This run uses the IHP SG13G2 PDK with a modified .lib file. The gates' delay, capacitance and power values were changed, so the results differ from those of the original IHP SG13G2. The other PDK files (.lef, .gds, wire RC) are unchanged.

--- config.mk ---
export PLATFORM = ihp-sg13g2
export DESIGN_NAME = pwm_fade_ctrl
export DESIGN_NICKNAME = d
export VERILOG_FILES = /design/src/rtl/pwm_fade_ctrl.sv
export SDC_FILE = /design/constraint.sdc
export NUM_CORES = 1
export LEC_CHECK = 0
export ABC_AREA = 1
export BUFFER_PORTS_ARGS = -buffer_cell sg13g2_buf_2
export CORE_MARGIN = 24
export CORE_UTILIZATION = 60
export CTS_CLUSTER_SIZE = 8
export DETAILED_ROUTE_END_ITERATION = 10
export GPL_ROUTABILITY_DRIVEN = 1
export GPL_TIMING_DRIVEN = 0
export LIB_FILES = /design/modified/sg13g2_stdcell_typ_1p20V_25C.lib
export PLACE_DENSITY_LB_ADDON = 0.1
export SYNTH_ARGS = -nofsm -noshare
export SYNTH_HDL_FRONTEND = slang
export SYNTH_SLANG_ARGS = --single-unit
--- constraint.sdc ---
create_clock -name clk -period 9.6 [get_ports clk]
set_input_delay 0.48 -clock clk [delete_from_list [all_inputs] [get_ports clk]]
set_output_delay 0.48 -clock clk [all_outputs]
set_load 0.01 [all_outputs]
--- src/rtl/pwm_fade_ctrl.sv ---
// pwm_fade_ctrl: ramps the duty cycle of a downstream pwm instance toward a
// commanded target, one step every dwell PWM periods, always on period
// boundaries.
//
// Ports:
//   clk, rst           clock, asynchronous active-high reset
//   cmd_valid/ready    fade command handshake (ready only while IDLE)
//   cmd_divval         pwm clock divider value
//   cmd_maxcnt         pwm timer max count (clamped to 0xFFFE)
//   cmd_target         target duty in timer ticks (clamped to maxcnt+1)
//   cmd_step           duty increment per update (0 treated as 1)
//   cmd_dwell          PWM periods between updates (0 treated as 1)
//   abort              stop the ramp and hold the current duty
//   config_out         {maxcnt, divval} for pwm config_in
//   comp_levels_out    {hpoint, lpoint} for pwm comp_levels_in
//   busy               high while ramping
//   done               one-cycle pulse when the target is reached
module pwm_fade_ctrl #(
   parameter int unsigned CNT_W = 34
) (
   input  logic        clk,
   input  logic        rst,
   input  logic        cmd_valid,
   output logic        cmd_ready,
   input  logic [15:0] cmd_divval,
   input  logic [15:0] cmd_maxcnt,
   input  logic [15:0] cmd_target,
   input  logic [15:0] cmd_step,
   input  logic [15:0] cmd_dwell,
   input  logic        abort,
   output logic [31:0] config_out,
   output logic [31:0] comp_levels_out,
   output logic        busy,
   output logic        done
);

   localparam int unsigned DW = 16;

   typedef enum logic {IDLE, RAMP} state_t;

   state_t           state;
   logic [DW-1:0]    cur_duty;
   logic [DW-1:0]    maxcnt_l;
   logic [DW-1:0]    target_l;
   logic [DW-1:0]    step_l;
   logic [DW-1:0]    dwell_l;
   logic [DW-1:0]    dwell_cnt;
   logic [CNT_W-1:0] period_last;
   logic [CNT_W-1:0] period_cnt;

   logic [DW-1:0]    acc_maxcnt;
   logic [DW:0]      acc_full;
   logic [DW-1:0]    acc_target;
   logic [DW-1:0]    acc_step;
   logic [DW-1:0]    acc_dwell;
   logic [CNT_W-1:0] acc_period_last;
   logic [DW:0]      sum17;
   logic [DW:0]      diff17;
   logic [DW-1:0]    nxt_duty;
   logic             period_wrap;
   logic             upd_edge;
   logic             final_upd;

   // {hpoint, lpoint} for a duty value; 0 and maxcnt+1 use the never-high /
   // never-low encodings of the pwm comparator.
   function automatic logic [31:0] encode_duty(input logic [DW-1:0] d,
                                               input logic [DW-1:0] mc);
      logic [31:0] r;
      if (d == '0)
         r = {16'hFFFF, 16'h0000};
      else if ({1'b0, d} == ({1'b0, mc} + 17'd1))
         r = {16'h0000, 16'hFFFF};
      else
         r = {16'h0000, d};
      return r;
   endfunction

   // Command clamping, period length and next-duty computation.
   always_comb begin
      acc_maxcnt      = (cmd_maxcnt == 16'hFFFF) ? 16'hFFFE : cmd_maxcnt;
      acc_full        = {1'b0, acc_maxcnt} + 17'd1;
      acc_target      = ({1'b0, cmd_target} > acc_full) ? acc_full[DW-1:0] : cmd_target;
      acc_step        = (cmd_step == '0) ? 16'd1 : cmd_step;
      acc_dwell       = (cmd_dwell == '0) ? 16'd1 : cmd_dwell;
      acc_period_last = (((CNT_W'(cmd_divval) + CNT_W'(1)) *
                          (CNT_W'(acc_maxcnt) + CNT_W'(1))) << 1) - CNT_W'(1);

      // 17-bit arithmetic so the step can never wrap past the target.
      sum17    = {1'b0, cur_duty} + {1'b0, step_l};
      diff17   = {1'b0, cur_duty} - {1'b0, target_l};
      nxt_duty = cur_duty;
      if (target_l > cur_duty) begin
         if (sum17 >= {1'b0, target_l}) nxt_duty = target_l;
         else                           nxt_duty = sum17[DW-1:0];
      end else begin
         if (diff17 <= {1'b0, step_l})  nxt_duty = target_l;
         else                           nxt_duty = cur_duty - step_l;
      end

      period_wrap = (period_cnt == period_last);
      upd_edge    = period_wrap && (dwell_cnt == (dwell_l - 16'd1));
      final_upd   = upd_edge && (nxt_duty == target_l);
   end

   // Sequencer: command accept, period/dwell counting, duty updates.
   always_ff @(posedge clk or posedge rst) begin
      if (rst) begin
         state           <= IDLE;
         cmd_ready       <= 1'b1;
         busy            <= 1'b0;
         done            <= 1'b0;
         config_out      <= 32'h0000_0000;
         comp_levels_out <= 32'hFFFF_0000;
         cur_duty        <= '0;
         maxcnt_l        <= '0;
         target_l        <= '0;
         step_l          <= 16'd1;
         dwell_l         <= 16'd1;
         dwell_cnt       <= '0;
         period_last     <= '0;
         period_cnt      <= '0;
      end else begin
         done <= 1'b0;
         case (state)
            IDLE: begin
               if (cmd_valid) begin
                  maxcnt_l    <= acc_maxcnt;
                  target_l    <= acc_target;
                  step_l      <= acc_step;
                  dwell_l     <= acc_dwell;
                  period_last <= acc_period_last;
                  config_out  <= {acc_maxcnt, cmd_divval};
                  period_cnt  <= '0;
                  dwell_cnt   <= '0;
                  if (acc_target == cur_duty) begin
                     done <= 1'b1;
                  end else begin
                     state     <= RAMP;
                     busy      <= 1'b1;
                     cmd_ready <= 1'b0;
                  end
               end
            end
            RAMP: begin
               // Completion takes priority over a coincident abort.
               if (final_upd) begin
                  cur_duty        <= nxt_duty;
                  comp_levels_out <= encode_duty(nxt_duty, maxcnt_l);
                  done            <= 1'b1;
                  state           <= IDLE;
                  busy            <= 1'b0;
                  cmd_ready       <= 1'b1;
               end else if (abort) begin
                  state     <= IDLE;
                  busy      <= 1'b0;
                  cmd_ready <= 1'b1;
               end else if (period_wrap) begin
                  period_cnt <= '0;
                  if (upd_edge) begin
                     dwell_cnt       <= '0;
                     cur_duty        <= nxt_duty;
                     comp_levels_out <= encode_duty(nxt_duty, maxcnt_l);
                  end else begin
                     dwell_cnt <= dwell_cnt + 16'd1;
                  end
               end else begin
                  period_cnt <= period_cnt + CNT_W'(1);
               end
            end
            default: state <= IDLE;
         endcase
      end
   end

endmodule

--- ihp-sg13g2_excerpts/config.mk ---
# From ihp-sg13g2/config.mk (excerpt)
# The design's config.mk overrides what is set with ?=.
export DONT_USE_CELLS += \
sg13g2_lgcp_1 \
sg13g2_sighold \
sg13g2_slgcp_1 \
sg13g2_dfrbp_2
export IO_PLACER_V ?= Metal2
export IO_PLACER_H ?= Metal3
export CORE_MARGIN ?= 17.5
export PLACE_DENSITY ?= 0.65
export MIN_ROUTING_LAYER    ?= Metal2
export MAX_ROUTING_LAYER    ?= Metal5
--- ihp-sg13g2_excerpts/tech.lef ---
# From ihp-sg13g2/lef/sg13g2_tech.lef (excerpt)
LAYER Metal1
  TYPE ROUTING ;
  DIRECTION HORIZONTAL ;
  PITCH 0.42 ;
  WIDTH 0.16 ;
END Metal1
LAYER Metal2
  TYPE ROUTING ;
  DIRECTION VERTICAL ;
  PITCH 0.48 ;
  WIDTH 0.20 ;
END Metal2
LAYER Metal3
  TYPE ROUTING ;
  DIRECTION HORIZONTAL ;
  PITCH 0.42 ;
  WIDTH 0.20 ;
END Metal3
LAYER Metal4
  TYPE ROUTING ;
  DIRECTION VERTICAL ;
  PITCH 0.48 ;
  WIDTH 0.20 ;
END Metal4
LAYER Metal5
  TYPE ROUTING ;
  DIRECTION HORIZONTAL ;
  PITCH 0.42 ;
  WIDTH 0.20 ;
END Metal5
# From ihp-sg13g2/lef/sg13g2_stdcell.lef (excerpt)
SITE CoreSite
  CLASS CORE ;
  SIZE 0.48 BY 3.78 ;
END CoreSite
--- ihp-sg13g2_excerpts/setRC.tcl ---
# From ihp-sg13g2/setRC.tcl (excerpt)
# Resistance in kohm and capacitance in pF, per um of wire. Final timing uses extracted values instead.
set_layer_rc -layer Metal2 -resistance 2.53519E-03 -capacitance 1.69121E-04
set_layer_rc -layer Metal3 -resistance 1.54329E-03 -capacitance 1.82832E-04
set_layer_rc -layer Metal4 -resistance 6.31424E-04 -capacitance 1.66454E-04
set_layer_rc -layer Metal5 -resistance 6.84051E-04 -capacitance 8.57431E-05
set_wire_rc -signal -resistance 2.07259E-03 -capacitance 1.73072E-04
set_wire_rc -clock -resistance 2.48603E-03 -capacitance 1.44812E-04
--- ihp-sg13g2_excerpts/modified/cells.lib ---
/* modified .lib: these are not the original PDK's values */
/* Excerpt of the modified library that the flow read. It holds, for a selection of cell families,
   the type with the most instances after synthesis of the first run. Some cells of the worst setup
   path after synthesis of the first run are included. Delay tables are given for some arcs of that
   path, cut to the rows and columns near its slews and loads. Of an arc's conditions, only those
   that set its delay on the path are kept. The other tables are samples, cut to their first index
   points. Other cells, attributes and tables are omitted. */
/* /design/modified/sg13g2_stdcell_typ_1p20V_25C.lib (modified) */
library (sg13g2_stdcell_typ_1p20V_25C) {
  delay_model : table_lookup;
  capacitive_load_unit (1,pf);
  leakage_power_unit : "1pW";
  time_unit : "1ns";
  voltage_unit : "1V";
  nom_voltage : 1.2;
  power_lut_template (POWER_7x7ds1) {
    variable_1 : input_transition_time;
    variable_2 : total_output_net_capacitance;
  }
  lu_table_template (TIMING_DELAY_7x7ds1) {
    variable_1 : input_net_transition;
    variable_2 : total_output_net_capacitance;
  }
  power_lut_template (passive_POWER_7x1ds1) {
    variable_1 : input_transition_time;
  }
  cell (sg13g2_a21oi_1) {
    area : 9.072;
    cell_leakage_power : 146.531;
    pin (Y) {
      direction : "output";
      function : "!((A1*A2)+B1)";
      timing () {
        related_pin : "A1";
        timing_sense : negative_unate;
        timing_type : combinational;
        cell_rise (TIMING_DELAY_7x7ds1) {
          index_1 ("0.0186, 0.0966");
          index_2 ("0.001, 0.0234, 0.039");
          values ( \
            "0.0548849, 0.209083, 0.314421", \
            "0.0849979, 0.24706, 0.352894" \
          );
        }
      }
    }
    pin (A1) {
      direction : "input";
      capacitance : 0.00262211;
    }
    pin (A2) {
      direction : "input";
      capacitance : 0.00265306;
    }
    pin (B1) {
      direction : "input";
      capacitance : 0.00250411;
    }
  }
  cell (sg13g2_and2_1) {
    area : 9.072;
    cell_leakage_power : 165.132;
    pin (X) {
      direction : "output";
      function : "(A*B)";
      timing () {
        related_pin : "A";
        timing_sense : positive_unate;
        timing_type : combinational;
        cell_rise (TIMING_DELAY_7x7ds1) {
          index_1 ("0.0186, 0.0966");
          index_2 ("0.001, 0.0234");
          values ( \
            "0.0749162, 0.152643", \
            "0.111291, 0.190117" \
          );
        }
      }
    }
    pin (A) {
      direction : "input";
      capacitance : 0.00195777;
    }
    pin (B) {
      direction : "input";
      capacitance : 0.00195281;
    }
  }
  cell (sg13g2_buf_1) {
    area : 7.2576;
    cell_leakage_power : 72.8092;
    pin (X) {
      direction : "output";
      function : "A";
    }
    pin (A) {
      direction : "input";
      capacitance : 0.00205968;
    }
  }
  cell (sg13g2_buf_8) {
    area : 23.5872;
    pin (X) {
      direction : "output";
      function : "A";
      timing () {
        related_pin : "A";
        timing_sense : positive_unate;
        timing_type : combinational;
        cell_rise (TIMING_DELAY_7x7ds1) {
          index_1 ("0.0186, 0.0966");
          index_2 ("0.001, 0.1872, 0.312");
          values ( \
            "0.0541943, 0.12485, 0.167401", \
            "0.0908681, 0.162664, 0.205071" \
          );
        }
      }
    }
    pin (A) {
      direction : "input";
      capacitance : 0.00779486;
    }
  }
  cell (sg13g2_dfrbpq_1) {
    area : 48.9888;
    cell_leakage_power : 643.25;
    pin (Q) {
      direction : "output";
      function : "IQ";
      timing () {
        related_pin : "CLK";
        timing_sense : non_unate;
        timing_type : rising_edge;
        cell_rise (TIMING_DELAY_7x7ds1) {
          index_1 ("0.0186, 0.0966, 0.174");
          index_2 ("0.001, 0.0234");
          values ( \
            "0.193827, 0.274729", \
            "0.240415, 0.32203", \
            "0.272244, 0.35371" \
          );
        }
      }
    }
    pin (CLK) {
      direction : "input";
      capacitance : 0.00282507;
      internal_power () {
        rise_power (passive_POWER_7x1ds1) {
          index_1 ("0.0186, 0.0966");
          values ( \
            "0.00972118, 0.00938124" \
          );
        }
      }
    }
    pin (D) {
      direction : "input";
      capacitance : 0.00144801;
    }
    pin (RESET_B) {
      direction : "input";
      capacitance : 0.00518839;
    }
    ff (IQ,IQN) {
      clear : "RESET_B'";
      clocked_on : "CLK";
      next_state : "D";
    }
  }
  cell (sg13g2_inv_1) {
    area : 5.4432;
    cell_leakage_power : 53.5527;
    pin (Y) {
      direction : "output";
      function : "!(A)";
    }
    pin (A) {
      direction : "input";
      capacitance : 0.00252336;
    }
  }
  cell (sg13g2_inv_2) {
    area : 7.2576;
    pin (Y) {
      direction : "output";
      function : "!(A)";
      timing () {
        related_pin : "A";
        timing_sense : negative_unate;
        timing_type : combinational;
        cell_rise (TIMING_DELAY_7x7ds1) {
          index_1 ("0.0186, 0.0966");
          index_2 ("0.001, 0.0468, 0.078");
          values ( \
            "0.0291473, 0.137412, 0.207905", \
            "0.0548715, 0.206547, 0.279866" \
          );
        }
      }
    }
    pin (A) {
      direction : "input";
      capacitance : 0.00499389;
    }
  }
  cell (sg13g2_mux2_1) {
    area : 18.144;
    cell_leakage_power : 258.656;
    pin (X) {
      direction : "output";
      function : "(!S*A0)+(S*A1)";
      timing () {
        related_pin : "A0";
        timing_sense : positive_unate;
        timing_type : combinational;
        cell_rise (TIMING_DELAY_7x7ds1) {
          index_1 ("0.0186, 0.0966, 0.174");
          index_2 ("0.001, 0.0234");
          values ( \
            "0.115866, 0.219437", \
            "0.16795, 0.272008", \
            "0.203392, 0.308761" \
          );
        }
      }
    }
    pin (A0) {
      direction : "input";
      capacitance : 0.00219663;
    }
    pin (A1) {
      direction : "input";
      capacitance : 0.00227884;
    }
    pin (S) {
      direction : "input";
      capacitance : 0.00398974;
    }
  }
  cell (sg13g2_nand2_1) {
    area : 7.2576;
    cell_leakage_power : 79.6207;
    pin (Y) {
      direction : "output";
      function : "!(A*B)";
      internal_power () {
        related_pin : "B";
        rise_power (POWER_7x7ds1) {
          index_1 ("0.0186, 0.0966, 0.174");
          index_2 ("0.001, 0.0234, 0.039");
          values ( \
            "0.00187979, 0.00202197, 0.00199818", \
            "0.00173278, 0.00189078, 0.00189579", \
            "0.00184489, 0.00183136, 0.00186712" \
          );
        }
      }
    }
    pin (A) {
      direction : "input";
      capacitance : 0.0032611;
    }
    pin (B) {
      direction : "input";
      capacitance : 0.00336528;
    }
  }
  cell (sg13g2_nand2_2) {
    area : 10.8864;
    pin (Y) {
      direction : "output";
      function : "!(A*B)";
      timing () {
        related_pin : "A";
        timing_sense : negative_unate;
        timing_type : combinational;
        cell_rise (TIMING_DELAY_7x7ds1) {
          index_1 ("0.0186, 0.0966");
          index_2 ("0.001, 0.0468");
          values ( \
            "0.0271916, 0.115302", \
            "0.0518326, 0.172038" \
          );
        }
      }
    }
    pin (A) {
      direction : "input";
      capacitance : 0.00631853;
    }
    pin (B) {
      direction : "input";
      capacitance : 0.00645584;
    }
  }
  cell (sg13g2_nand3_1) {
    area : 9.072;
    pin (Y) {
      direction : "output";
      function : "!(A*B*C)";
      timing () {
        related_pin : "B";
        timing_sense : negative_unate;
        timing_type : combinational;
        cell_fall (TIMING_DELAY_7x7ds1) {
          index_1 ("0.0186, 0.0966");
          index_2 ("0.001, 0.0234");
          values ( \
            "0.0709087, 0.250895", \
            "0.10547, 0.296676" \
          );
        }
      }
      timing () {
        related_pin : "C";
        timing_sense : negative_unate;
        timing_type : combinational;
        cell_fall (TIMING_DELAY_7x7ds1) {
          index_1 ("0.0186, 0.0966, 0.174");
          index_2 ("0.001, 0.0234");
          values ( \
            "0.076011, 0.256042", \
            "0.110248, 0.297605", \
            "0.132852, 0.332743" \
          );
        }
      }
    }
    pin (A) {
      direction : "input";
      capacitance : 0.00325414;
    }
    pin (B) {
      direction : "input";
      capacitance : 0.00340072;
    }
    pin (C) {
      direction : "input";
      capacitance : 0.00336646;
    }
  }
  cell (sg13g2_nor2_1) {
    area : 7.2576;
    cell_leakage_power : 74.6312;
    pin (Y) {
      direction : "output";
      function : "!(A+B)";
    }
    pin (A) {
      direction : "input";
      capacitance : 0.00273661;
    }
    pin (B) {
      direction : "input";
      capacitance : 0.00262715;
    }
  }
  cell (sg13g2_nor2_2) {
    area : 10.8864;
    pin (Y) {
      direction : "output";
      function : "!(A+B)";
      timing () {
        related_pin : "B";
        timing_sense : negative_unate;
        timing_type : combinational;
        cell_rise (TIMING_DELAY_7x7ds1) {
          index_1 ("0.0186, 0.0966, 0.174, 0.3294");
          index_2 ("0.001, 0.0234");
          values ( \
            "0.0515611, 0.164867", \
            "0.0856309, 0.221182", \
            "0.103162, 0.268278", \
            "0.127475, 0.340295" \
          );
        }
      }
    }
    pin (A) {
      direction : "input";
      capacitance : 0.00522299;
    }
    pin (B) {
      direction : "input";
      capacitance : 0.00504389;
    }
  }
  cell (sg13g2_o21ai_1) {
    area : 9.072;
    cell_leakage_power : 168.431;
    pin (Y) {
      direction : "output";
      function : "!((A1+A2)*B1)";
      timing () {
        related_pin : "A1";
        timing_sense : negative_unate;
        timing_type : combinational;
        cell_rise (TIMING_DELAY_7x7ds1) {
          index_1 ("0.0186, 0.0966, 0.174");
          index_2 ("0.001, 0.0234");
          values ( \
            "0.0882308, 0.295188", \
            "0.12586, 0.337962", \
            "0.150327, 0.37457" \
          );
        }
      }
    }
    pin (A1) {
      direction : "input";
      capacitance : 0.00384357;
    }
    pin (A2) {
      direction : "input";
      capacitance : 0.00380828;
    }
    pin (B1) {
      direction : "input";
      capacitance : 0.00365898;
    }
  }
  cell (sg13g2_or2_1) {
    area : 9.072;
    cell_leakage_power : 142.47;
    pin (X) {
      direction : "output";
      function : "(A+B)";
      timing () {
        related_pin : "A";
        timing_sense : positive_unate;
        timing_type : combinational;
        cell_rise (TIMING_DELAY_7x7ds1) {
          index_1 ("0.0186, 0.0966, 0.174");
          index_2 ("0.001, 0.0234, 0.039");
          values ( \
            "0.102024, 0.221437, 0.300051", \
            "0.16929, 0.289651, 0.36836", \
            "0.21267, 0.334604, 0.413239" \
          );
        }
      }
    }
    pin (A) {
      direction : "input";
      capacitance : 0.002765;
    }
    pin (B) {
      direction : "input";
      capacitance : 0.00257277;
    }
  }
  cell (sg13g2_xnor2_1) {
    area : 14.5152;
    cell_leakage_power : 142.18;
    pin (Y) {
      direction : "output";
      function : "!(A^B)";
      timing () {
        related_pin : "B";
        timing_sense : positive_unate;
        timing_type : combinational;
        when : "A";
        cell_rise (TIMING_DELAY_7x7ds1) {
          index_1 ("0.0966, 0.174, 0.3294");
          index_2 ("0.001, 0.0234");
          values ( \
            "0.12441, 0.209141", \
            "0.150882, 0.236721", \
            "0.188273, 0.277208" \
          );
        }
      }
      internal_power () {
        related_pin : "B";
        rise_power (POWER_7x7ds1) {
          index_1 ("0.0186, 0.0966, 0.174");
          index_2 ("0.001, 0.0234, 0.039");
          values ( \
            "0.00811375, 0.00808003, 0.00789595", \
            "0.00776982, 0.00793062, 0.00789155", \
            "0.00777551, 0.00794484, 0.00788875" \
          );
        }
      }
    }
    pin (A) {
      direction : "input";
      capacitance : 0.00444121;
    }
    pin (B) {
      direction : "input";
      capacitance : 0.00401976;
    }
  }
}
The following results are with the modified .lib, not the original.
After elaboration in Yosys (flattened, before gate mapping)
Index checks and enable logic that the tools add are counted.
{"block": "totals", "elab_cells": 103, "reg_bits": 232, "output_inout_bits": 67, "input_bits": 84}
{"block": "op_classes", "magnitude_cmp": 4, "n_mux": 47, "reduce_logical": 12, "n_eq_ne": 13, "bitwise": 1, "addsub": 11, "n_mul": 1}
{"op": "16-bit 2-to-1 mux", "n": 17}
{"op": "32-bit 2-to-1 mux", "n": 5}
{"op": "34-bit 2-to-1 mux", "n": 4}
{"op": "16-bit by 1-bit adder with 17-bit output (second input constant)", "n": 4}
{"op": "34-bit one-hot mux with 2 select lines", "n": 1}
{"op": "16-bit == test", "n": 3}
{"op": "16-bit zero test", "n": 3}
{"op": "34-bit by 1-bit adder with 34-bit output (second input constant)", "n": 1}
{"op": "34-bit == test", "n": 1}
{"op": "34-bit by 1-bit subtractor with 34-bit output (second input constant)", "n": 1}
{"op": "17-bit by 17-bit multiplier with 33-bit output", "n": 1}
{"op": "16-bit one-hot mux with 2 select lines", "n": 1}
{"op": "16-bit by 16-bit adder with 17-bit output", "n": 1}
{"op": "16-bit by 17-bit == test with 1-bit output", "n": 1}
{"op": "17-bit by 16-bit greater-or-equal comparator with 1-bit output", "n": 1}
{"op": "16-bit by 17-bit > comparator with 1-bit output", "n": 1}
{"op": "17-bit by 16-bit <= comparator with 1-bit output", "n": 1}
{"op": "16-bit by 16-bit subtractor with 17-bit output", "n": 1}
{"op": "16-bit by 1-bit adder with 16-bit output (second input constant)", "n": 1}
{"op": "16-bit == test (second input constant)", "n": 1}
{"op": "16-bit > comparator", "n": 1}
{"op": "16-bit by 1-bit subtractor with 16-bit output (second input constant)", "n": 1}
{"op": "16-bit subtractor", "n": 1}
{"op": "1-bit 2-to-1 mux", "n": 15}
{"op": "10 further kinds", "n": 21}

Depth between registers and ports, before layout
Gate-level depths: netlist of the first run.
{"block": "depth", "word_depth": 11, "mapped_depth": 54, "depth_no_buf": 51}

Worst setup path after synthesis of the first run
OpenSTA, ideal clock, no wires.
{"block": "synth_path", "path_type": "input port to flip-flop", "from": "in cmd_divval[1]", "to": "reg period_last[32]", "slack_ps": 3020, "t_required_ps": 9449, "arrival_ps": 6428, "cell_stages": 46, "cell_sequence": "buf_8 nand3_1 nor2_2 nand2_2 nor2_2 nand2_2 nor2_2 nand2_2 nor2_2 nand2_2 nor2_2 xnor2_1 buf_8 inv_8 nor2_2 xor2_1 xnor2_1 xor2_1 (+10 left out) nand2_2 nor2_2 and2_2 nand2_2 nor2_2 nand2_2 nor2_2 nand2_2 nor2_2 nand3_1 nor2_2 nand2_2 nor2_2 nand2_2 inv_2 nand2_1 nand2_2 nand2_2"}
{"block": "synth_via", "elab_chain_cells": 3}
{"element": "start: declaration", "line": "25", "rtl": "input logic [15:0] cmd_divval,"}
{"element": "16-bit by 1-bit adder with 17-bit output", "line": "85", "rtl": "acc_period_last = (((CNT_W'(cmd_divval) + CNT_W'(1)) *"}
{"element": "17-bit by 17-bit multiplier with 33-bit output", "line": "85"}
{"element": "34-bit by 1-bit subtractor with 34-bit output", "line": "86", "rtl": "(CNT_W'(acc_maxcnt) + CNT_W'(1))) << 1) - CNT_W'(1);"}
{"element": "end signal: assignment", "line": "131", "rtl": "period_last <= acc_period_last;"}
{"element": "end: declaration", "line": "48", "rtl": "logic [CNT_W-1:0] period_last;"}
No other way between the ends.
A chain may end at the register's enable or synchronous reset.

Worst setup path in the final report of the first run
{"block": "layout_path", "from": "in cmd_maxcnt[15]", "to": "reg period_last[32]"}
{"block": "layout_via", "elab_chain_cells": 5}
{"element": "start: declaration", "line": "26", "rtl": "input logic [15:0] cmd_maxcnt,"}
{"element": "16-bit == test", "line": "80", "rtl": "acc_maxcnt = (cmd_maxcnt == 16'hFFFF) ? 16'hFFFE : cmd_maxcnt;"}
{"element": "16-bit 2-to-1 mux (*)", "line": "80"}
{"element": "16-bit by 1-bit adder with 17-bit output (*)", "line": "86"}
{"element": "17-bit by 17-bit multiplier with 33-bit output (*)", "line": "85"}
{"element": "34-bit by 1-bit subtractor with 34-bit output (*)", "line": "86"}
Mark *: on every way between the ends. The rest lies on a longest branch, timed or not.

Cells and area after synthesis of the first run, for the excerpt's cell types
{"cell": "nand2_1", "n": 618, "area_um2": 4485.2}
{"cell": "nor2_1", "n": 513, "area_um2": 3723.1}
{"cell": "xnor2_1", "n": 444, "area_um2": 6444.7}
{"cell": "inv_1", "n": 340, "area_um2": 1850.7}
{"cell": "a21oi_1", "n": 295, "area_um2": 2676.2}
{"cell": "dfrbpq_1", "n": 200, "area_um2": 9797.8}
{"cell": "o21ai_1", "n": 170, "area_um2": 1542.2}
{"cell": "buf_1", "n": 151, "area_um2": 1095.9}
{"cell": "nand3_1", "n": 53, "area_um2": 480.8}
{"cell": "and2_1", "n": 49, "area_um2": 444.5}
{"cell": "nor2_2", "n": 35, "area_um2": 381.0}
{"cell": "nand2_2", "n": 27, "area_um2": 293.9}
{"cell": "inv_2", "n": 25, "area_um2": 181.4}
{"cell": "mux2_1", "n": 15, "area_um2": 272.2}
{"cell": "buf_8", "n": 10, "area_um2": 235.9}
{"cell": "or2_1", "n": 1, "area_um2": 9.1}
{"cell": "other types (19)", "n": 680, "area_um2": 7890.4}
{"cell": "total", "n": 3626, "area_um2": 41805.2}

Worst setup path after synthesis of the first run, arc by arc
OpenSTA, ideal clock, no wires.
{"block": "synth_launch", "path_type": "input port to flip-flop", "input_arrival_ns": 0.4800}
{"cell": "buf_8", "arc": "A->X", "edge_in_out": "rise->rise", "input_transition_ns": 0.0000, "fanout": 4, "load_cap_pF": 0.0134, "arc_delay_ns": 0.0501, "out_arrival_ns": 0.5301}
{"cell": "nand3_1", "arc": "B->Y", "edge_in_out": "rise->fall", "input_transition_ns": 0.0188, "fanout": 2, "load_cap_pF": 0.0089, "arc_delay_ns": 0.1346, "out_arrival_ns": 0.6647}
{"cell": "nor2_2", "arc": "B->Y", "edge_in_out": "fall->rise", "input_transition_ns": 0.1286, "fanout": 2, "load_cap_pF": 0.0105, "arc_delay_ns": 0.1553, "out_arrival_ns": 0.8200}
{"cell": "nand2_2", "arc": "A->Y", "edge_in_out": "rise->fall", "input_transition_ns": 0.1304, "fanout": 2, "load_cap_pF": 0.0089, "arc_delay_ns": 0.1018, "out_arrival_ns": 0.9219}
{"cell": "nor2_2", "arc": "B->Y", "edge_in_out": "fall->rise", "input_transition_ns": 0.0763, "fanout": 2, "load_cap_pF": 0.0105, "arc_delay_ns": 0.1316, "out_arrival_ns": 1.0535}
{"cell": "nand2_2", "arc": "A->Y", "edge_in_out": "rise->fall", "input_transition_ns": 0.1158, "fanout": 2, "load_cap_pF": 0.0089, "arc_delay_ns": 0.0978, "out_arrival_ns": 1.1513}
{"cell": "nor2_2", "arc": "B->Y", "edge_in_out": "fall->rise", "input_transition_ns": 0.0733, "fanout": 2, "load_cap_pF": 0.0105, "arc_delay_ns": 0.1299, "out_arrival_ns": 1.2812}
{"cell": "nand2_2", "arc": "A->Y", "edge_in_out": "rise->fall", "input_transition_ns": 0.1150, "fanout": 2, "load_cap_pF": 0.0089, "arc_delay_ns": 0.0976, "out_arrival_ns": 1.3789}
{"cell": "nor2_2", "arc": "B->Y", "edge_in_out": "fall->rise", "input_transition_ns": 0.0732, "fanout": 2, "load_cap_pF": 0.0105, "arc_delay_ns": 0.1298, "out_arrival_ns": 1.5087}
{"cell": "nand2_2", "arc": "A->Y", "edge_in_out": "rise->fall", "input_transition_ns": 0.1150, "fanout": 2, "load_cap_pF": 0.0089, "arc_delay_ns": 0.0976, "out_arrival_ns": 1.6063}
{"cell": "nor2_2", "arc": "B->Y", "edge_in_out": "fall->rise", "input_transition_ns": 0.0732, "fanout": 2, "load_cap_pF": 0.0105, "arc_delay_ns": 0.1298, "out_arrival_ns": 1.7361}
{"cell": "xnor2_1", "arc": "B->Y", "edge_in_out": "rise->rise", "input_transition_ns": 0.1150, "fanout": 1, "load_cap_pF": 0.0079, "arc_delay_ns": 0.1570, "out_arrival_ns": 1.8931}
{"cell": "(+22 left out)"}
{"cell": "nor2_2", "arc": "B->Y", "edge_in_out": "fall->rise", "input_transition_ns": 0.0749, "fanout": 3, "load_cap_pF": 0.0132, "arc_delay_ns": 0.1468, "out_arrival_ns": 5.2071}
{"cell": "nand2_2", "arc": "A->Y", "edge_in_out": "rise->fall", "input_transition_ns": 0.1327, "fanout": 2, "load_cap_pF": 0.0081, "arc_delay_ns": 0.0995, "out_arrival_ns": 5.3066}
{"cell": "nor2_2", "arc": "B->Y", "edge_in_out": "fall->rise", "input_transition_ns": 0.0740, "fanout": 4, "load_cap_pF": 0.0143, "arc_delay_ns": 0.1524, "out_arrival_ns": 5.4589}
{"cell": "nand3_1", "arc": "C->Y", "edge_in_out": "rise->fall", "input_transition_ns": 0.1391, "fanout": 2, "load_cap_pF": 0.0081, "arc_delay_ns": 0.1844, "out_arrival_ns": 5.6434}
{"cell": "nor2_2", "arc": "B->Y", "edge_in_out": "fall->rise", "input_transition_ns": 0.1488, "fanout": 3, "load_cap_pF": 0.0132, "arc_delay_ns": 0.1824, "out_arrival_ns": 5.8258}
{"cell": "nand2_2", "arc": "A->Y", "edge_in_out": "rise->fall", "input_transition_ns": 0.1538, "fanout": 2, "load_cap_pF": 0.0081, "arc_delay_ns": 0.1051, "out_arrival_ns": 5.9309}
{"cell": "nor2_2", "arc": "B->Y", "edge_in_out": "fall->rise", "input_transition_ns": 0.0783, "fanout": 3, "load_cap_pF": 0.0132, "arc_delay_ns": 0.1489, "out_arrival_ns": 6.0797}
{"cell": "nand2_2", "arc": "A->Y", "edge_in_out": "rise->fall", "input_transition_ns": 0.1336, "fanout": 2, "load_cap_pF": 0.0089, "arc_delay_ns": 0.1027, "out_arrival_ns": 6.1824}
{"cell": "inv_2", "arc": "A->Y", "edge_in_out": "fall->rise", "input_transition_ns": 0.0770, "fanout": 1, "load_cap_pF": 0.0033, "arc_delay_ns": 0.0555, "out_arrival_ns": 6.2379}
{"cell": "nand2_1", "arc": "A->Y", "edge_in_out": "rise->fall", "input_transition_ns": 0.0419, "fanout": 1, "load_cap_pF": 0.0062, "arc_delay_ns": 0.0800, "out_arrival_ns": 6.3179}
{"cell": "nand2_2", "arc": "A->Y", "edge_in_out": "fall->rise", "input_transition_ns": 0.0790, "fanout": 1, "load_cap_pF": 0.0064, "arc_delay_ns": 0.0597, "out_arrival_ns": 6.3776}
{"cell": "nand2_2", "arc": "A->Y", "edge_in_out": "rise->fall", "input_transition_ns": 0.0527, "fanout": 1, "load_cap_pF": 0.0015, "arc_delay_ns": 0.0505, "out_arrival_ns": 6.4281}
{"block": "synth_capture", "arrival_ns": 6.4281, "t_required_ns": 9.4486, "slack_ns": 3.0204}

The following results are with the modified .lib, not the original.
==> flow_summary.ini, run 1 <==
[outcome]
status = complete, but fails checks
violations_in_the_final_reports = fanout limit

[worst_hold_path]
min-delay-start = cmd_step[8]
min-delay-path-class = in2reg

[placement]
gpl.final_weighted_congestion = 0.561
placement.setup.worst_slack_ps = 1170
place_area_mm2 = 0.0441
io_buffer_count = 142
dp.final_hpwl_um = 88100

[power]
cellLeakagePower_nw = 1350
finalPower_mw = 6.18
vdd_drop_max_v = 0.0102
powerDensity_mw_per_mm2 = 135

[synth]
synth.top_cells.by_area = dfrbpq_1 23%, xnor2_1 15%, nand2_1 11%, nor2_1 8.9%, xor2_1 7.8%
synth_area_mm2 = 0.0418
synthDominantAreaCellType = dfrbpq_1
synthesis.nets = 3710
post_synthesis_area_per_instance_um2 = 11.5
synth_top_area_share_pct = 23.4
synthesis.yosys.warnings = 1
synth-seq-area-share_pct = 23.4
gate_count_after_technology_mapping = 3626
ys_ff_latch = 200
yosysMostFrequentCell = nand2_1
netlist_top_cells_count = 618 x nand2_1, 513 x nor2_1, 444 x xnor2_1
ys.flop_type = dfrbpq_1
ys_types = 35

[clocking]
cts.repair.resized = 0
clk_pin_slew_ps = 30
cts_max_path_buffers = 3
post-cts-setup-buffers = 0
cts.sinks = 200
insertion_delay_ps = 370
clock-root-buffer = buf_8
cts_inserted_buffers = 49
cts_tree = done
cts_stage_hold_buffer_count = 0
htree_num_levels = 5

[timing]
fin_worst_skew_ps = 25.3
rsz0062_at_grt = false
worst_slew_margin_rel_pct = 77.1
worst_margin_pin_slew_ps = 575
setup_viol = 0
pins_over_their_fanout_limit = 1
setup_ws_ps = 1400
setup_total_negative_slack_ps = 0
hold_viol = 0
achievable-frequency_ghz = 0.122
slew_violations = 0
final_period_minus_worst_setup_slack_ps = 8200
tcrit_tclk_final_pct = 85.4

[grt]
first_pass_grt_wire_length_um = 159000
globalRouteTotalUtil_pct = 13.9
via_count_of_the_first_global_routing_pass = 23400
grt-ovfl-total = 0
grt_start_max_net_pins = 17
initial_antenna_violation_count = 0

[worst_setup_path]
cp_data_arrival_time_ps = 8430
endpoint_kind = flop
r2r_end = period_cnt[17]
crit_path_launch_type = input pin
worstPathRequired_ps = 9830
reg2reg_setup_slack_ps = 1460
worstSetupPathType = in2reg
crit_path_max_fanout = 8
cp-startpoint = cmd_maxcnt[15]
cell_count_of_the_worst_reg_to_reg_path = 54
cp_slowest_stage_delay_ps = 340
crit_slowest_cell = xnor2_1
critical_path.reg2reg.startpoint = step_l[1]
worst_setup_path_endpoint = period_last[32]

[floorplanning]
die_height_um = 312
initial_core_util_pct = 60.8
floorplan.io_pins = 151
die_width_um = 312
floorplan.rows = 69
coreArea_mm2 = 0.0687
dieArea_mm2 = 0.0973
floorplan.tapcells = 0

[finish]
antenna_cells = 0
layout-drive-gt1-share_pct = 9.16
regArea_mm2 = 0.00980
post-route-cell-area_mm2 = 0.0457
filler_cell_count = 3774
fin_nets = 4042
syn_to_final_growth_pct = 9.20
multiInputGateArea_mm2 = 0.0280

[detailed_routing]
drt_pass1_iterations = 5
routed-via-count = 24300
wire_length_per_cell_after_detailed_routing_um = 26.3
viasPerCell = 6.14
drc = 0
final_antenna_violating_net_count = 0
drt_iter0_markers = 1791
wl_final_um = 104000

[run]
maxCapViolations = 0
-- state kept, by name, summed over array words and instances (netlist names), 16 cells and up --
signal	count
period_cnt	34
target_l	16
config_out	31
comp_levels_out	17
step_l	16
dwell_cnt	16
cur_duty	16
dwell_l	16
period_last	33
-- critical path, delay by kind of cell --
kind	cells	cell delay, ps
AND/OR/NAND/NOR	26	3590
XOR/XNOR	10	2250
buffers and inverters	10	1410
AO/OA/AOI/OAI	5	690
-- cells by family (layout without fill, tap and decap cells) --
group           Yosys count  in the layout  share of synthesized area (%)
xor+xnor                669            669                           23.2
mux                      15             15                          0.651
compound gates          551            551                           12.5
buf+inv                 585            923                           9.62
simple gates           1606           1606                           30.6
flops                   200            200                           23.4
-- where the power goes --
part | total, mW | internal, mW | switching [mW]
clock network | 0.691 | 0.424 | 0.266
logic | 4.26 | 1.92 | 2.34
registers | 1.22 | 1.17 | 0.0550
-- routing by layer --
layer | track usage, % | wire length (µm)
Metal2 | 34.3 | 49900
Metal3 | 20.5 | 42500
Metal4 | 2.53 | 11800
Metal5 | 0 | 207
-- through the flow --
step	utilization, %	cells	hold slack (ps)
5_1_grt	66.4	3964	280
3_3_place_gp	62.7	3768	360
4_1_cts	66.4	3963	318
2_1_floorplan	-	3626	346
6_report	66.4	3964	355
3_5_place_dp	64.2	3906	368
-- placed cells by master, fill, tap and decap left out, types with 58 or more instances in the layout --
| cell type | instances |
|---|---|
| buf_1 | 290 |
| a22oi_1 | 58 |
| nand2b_1 | 82 |
| nor2_1 | 513 |
| o21ai_1 | 170 |
| nand2_1 | 618 |
| a21oi_1 | 295 |
| inv_1 | 348 |
| xor2_1 | 225 |
| buf_2 | 179 |
| nor2b_1 | 114 |
| dfrbpq_1 | 200 |
| xnor2_1 | 444 |
-- how the worst min path moves through the flow --
stage,end,cells after the start
finish,step_l[8],3
global route,step_l[8],3
CTS,dwell_l[14],3
detailed placement,cmd_ready,2
global placement,period_last[0],1
floorplan,period_last[0],1
-- final cells by class --
type | count | share of cell area [%]
flip-flops and latches | 200 | 21.5
clock inverters | 8 | 0.0954
plain buffers | 213 | 4.13
multi-input cells | 2841 | 61.3
repair buffers | 281 | 5.03
inverters | 372 | 4.68
clock buffers | 49 | 3.29
No activity file was read; power rests on OpenSTA's default activity.
==> inputs of run 2 (changes only) <==
Settings changed: ABC_AREA 1 to unset, CORE_UTILIZATION 60 to 59.
The following results are with the modified .lib, not the original.
==> run 2 against run 1 <==
Compared with the run above: the flow still finishes with violations (fanout limit); sequential power hardly changed; sequential cell count stayed put; clock-buffer cell count stayed put; non-clock buffer count is 710 higher; maximum frequency is 11% lower; worst setup slack worse by 1000 ps; die area is 41% higher; first-iteration DRC count grew to 2.9 times the previous value; global-route usage is 4.6 points higher; largest power group unchanged; highest routed layer unchanged.
==> flow_summary.ini, run 2 <==
[worst_setup_path]
worstSetupPathType = in2reg
endpoint_kind = flop
crit_path_launch_type = input pin
worstPathRequired_ps = 9740
cp_data_arrival_time_ps = 9360
crit_slowest_cell = nor3_1
path_common_cell = buf_1
cp_slowest_stage_delay_ps = 900
crit_path_max_fanout = 8

[finish]
largest_reg_flops = 34
antenna_cells = 0
largest_registers = period_cnt (34), period_last (33), config_out (31)
leading_cell_types_in_the_layout_fill_and_taps_excluded = 791 x buf_1, 529 x o21ai_1, 522 x nand2_1
syn_to_final_growth_pct = 8.94
fin_nets = 5859
max_flop_register = period_cnt
layout-drive-gt1-share_pct = 9.41
final_core_util_pct = 65.3
mostFrequentLayoutCell = buf_1

[clocking]
cts_tree = done
cts.sinks = 200
clock-root-buffer = buf_16
cts_inserted_buffers = 49
clk_pin_slew_ps = 20
cts_stage_hold_buffer_count = 0
htree_num_levels = 5
cts_max_path_buffers = 3
cts.repair.resized = 0
post-cts-setup-buffers = 0
insertion_delay_ps = 300

[placement]
io_buffer_count = 114
placement.setup.worst_slack_ps = 319
dp.final_hpwl_um = 168000
gpl.final_weighted_congestion = 0.684

[grt]
first_pass_grt_wire_length_um = 291000
globalRouteTotalUtil_pct = 18.5
grt_start_max_net_pins = 17
via_count_of_the_first_global_routing_pass = 38100
grt-ovfl-total = 0
initial_antenna_violation_count = 0

[timing]
final_period_minus_worst_setup_slack_ps = 9220
pins_over_their_fanout_limit = 1
setup_total_negative_slack_ps = 0
achievable-frequency_ghz = 0.108
tcrit_tclk_final_pct = 96.0
worst_margin_pin_slew_ps = 1440
slew_violations = 0
hold-worst-slack_ps = 372
fin_worst_skew_ps = 25.6
hold_viol = 0
worst_slew_margin_rel_pct = 42.6
rsz0062_at_grt = false
setup_viol = 0
setup_ws_ps = 381

[floorplanning]
floorplan.tapcells = 0
initial_core_util_pct = 59.9
floorplan.io_pins = 151
die_height_um = 370
die_width_um = 370
coreArea_mm2 = 0.102
floorplan.rows = 84
dieArea_mm2 = 0.137

[power]
finalPower_mw = 6.45
cellLeakagePower_nw = 2090
vdd_drop_max_v = 0.00775
powerDensity_mw_per_mm2 = 96.7

[detailed_routing]
wl_final_um = 201000
wire_length_per_cell_after_detailed_routing_um = 34.8
drt_pass1_iterations = 9
drt_iter0_markers = 5252
viasPerCell = 7.35
final_antenna_violating_net_count = 0
drc = 0
routed-via-count = 42500

[synth]
ys.flop_type = dfrbpq_1
post_synthesis_area_per_instance_um2 = 11.5
synthesis.nets = 5394
ys_ff_latch = 200
synthesis.yosys.warnings = 1
netlist_top_cells_count = 529 x o21ai_1, 522 x nand2_1, 491 x buf_1
gate_count_after_technology_mapping = 5310
synth_area_mm2 = 0.0613
ys_types = 41
synth.top_cells.by_area = dfrbpq_1 16%, xnor2_1 9.0%, o21ai_1 7.8%, nand2_1 6.2%, buf_1 5.8%
synthDominantAreaCellType = dfrbpq_1
synth-seq-area-share_pct = 16.0
synth_top_area_share_pct = 16.0
yosysMostFrequentCell = o21ai_1

[outcome]
violations_in_the_final_reports = fanout limit
status = complete, but fails checks

[run]
maxCapViolations = 0

[worst_hold_path]
min-delay-path-class = reg2reg
run 2: cell count changes after synthesis, moves of 86 or more:
cell	change
o21ai_1	+359
buf_1	+340
inv_1	-189
nand3_1	+156
a221oi_1	+152
buf_2	+141
a21o_1	+118
mux2_1	+102
a22oi_1	+98
nand2_1	-96
nand4_1	+89
nor3_1	+86
run 2: where the power goes:
part / switching [mW] / internal, mW
clock: 0.310 / 0.632
sequential: 0.0553 / 1.16
combinational: 2.42 / 1.87
total: 2.78 / 3.67
run 2: worst paths after layout:
check / startpoint / endpoint / slack (ps) / cells past startpoint
worst min-delay path: config_out[7] / config_out[7] / 370 / 2
worst min register to register: config_out[7] / config_out[7] / 370 / 2
worst max-delay path: cmd_maxcnt[2] / period_last[31] / 380 / 40
max in group asynchronous: rst / comp_levels_out[0] / 7690 / 7
worst max register to register: cur_duty[0] / comp_levels_out[5] / 1870 / 38
min in group asynchronous: rst / config_out[14] / 950 / 3
run 2: layer usage:
| metal | vias up | wire (µm) | GRT usage [%] |
|---|---|---|---|
| Metal1 | 19200 | - | - |
| Metal2 | 19300 | 82300 | 43.0 |
| Metal3 | 3474 | 79200 | 27.0 |
| Metal4 | 580 | 34500 | 5.68 |
| Metal5 | - | 5370 | 0.545 |
run 2: cell families (layout without fill, tap and decap cells):
kind of cell | Yosys count | in the layout | synth area share [%]
xor+xnor | 566 | 566 | 13.4
simple gates | 2135 | 2135 | 31.0
compound gates | 1340 | 1340 | 22.6
buf+inv | 947 | 1418 | 13.4
flops | 200 | 200 | 16.0
mux | 122 | 122 | 3.63
run 2: critical path: cells and delay by family:
kind	cells	cell delay (ps)
AOI/OAI and AO/OA	3	620
xor gates and xnor gates	8	1560
buffers and inverters	15	2180
and+or+nand+nor	11	3800
muxes	3	710
run 2: stage by stage:
stage / instance area [µm²] / std cells
floorplan: 61300 / 5310
global placement: 62300 / 5424
detailed placement: 64500 / 5724
CTS: 66800 / 5781
global route: 66800 / 5781
finish: 66800 / 5781
run 2: final cells by class:
type                       instances  area [µm²]
multi-input combinational       4163       43300
buffer                           790        7350
timing repair buffer             414        3210
inverter                         157         865
clock inverter                     8        43.5
fill                            5739       35500
clock buffer                      49        2220
sequential                       200        9800
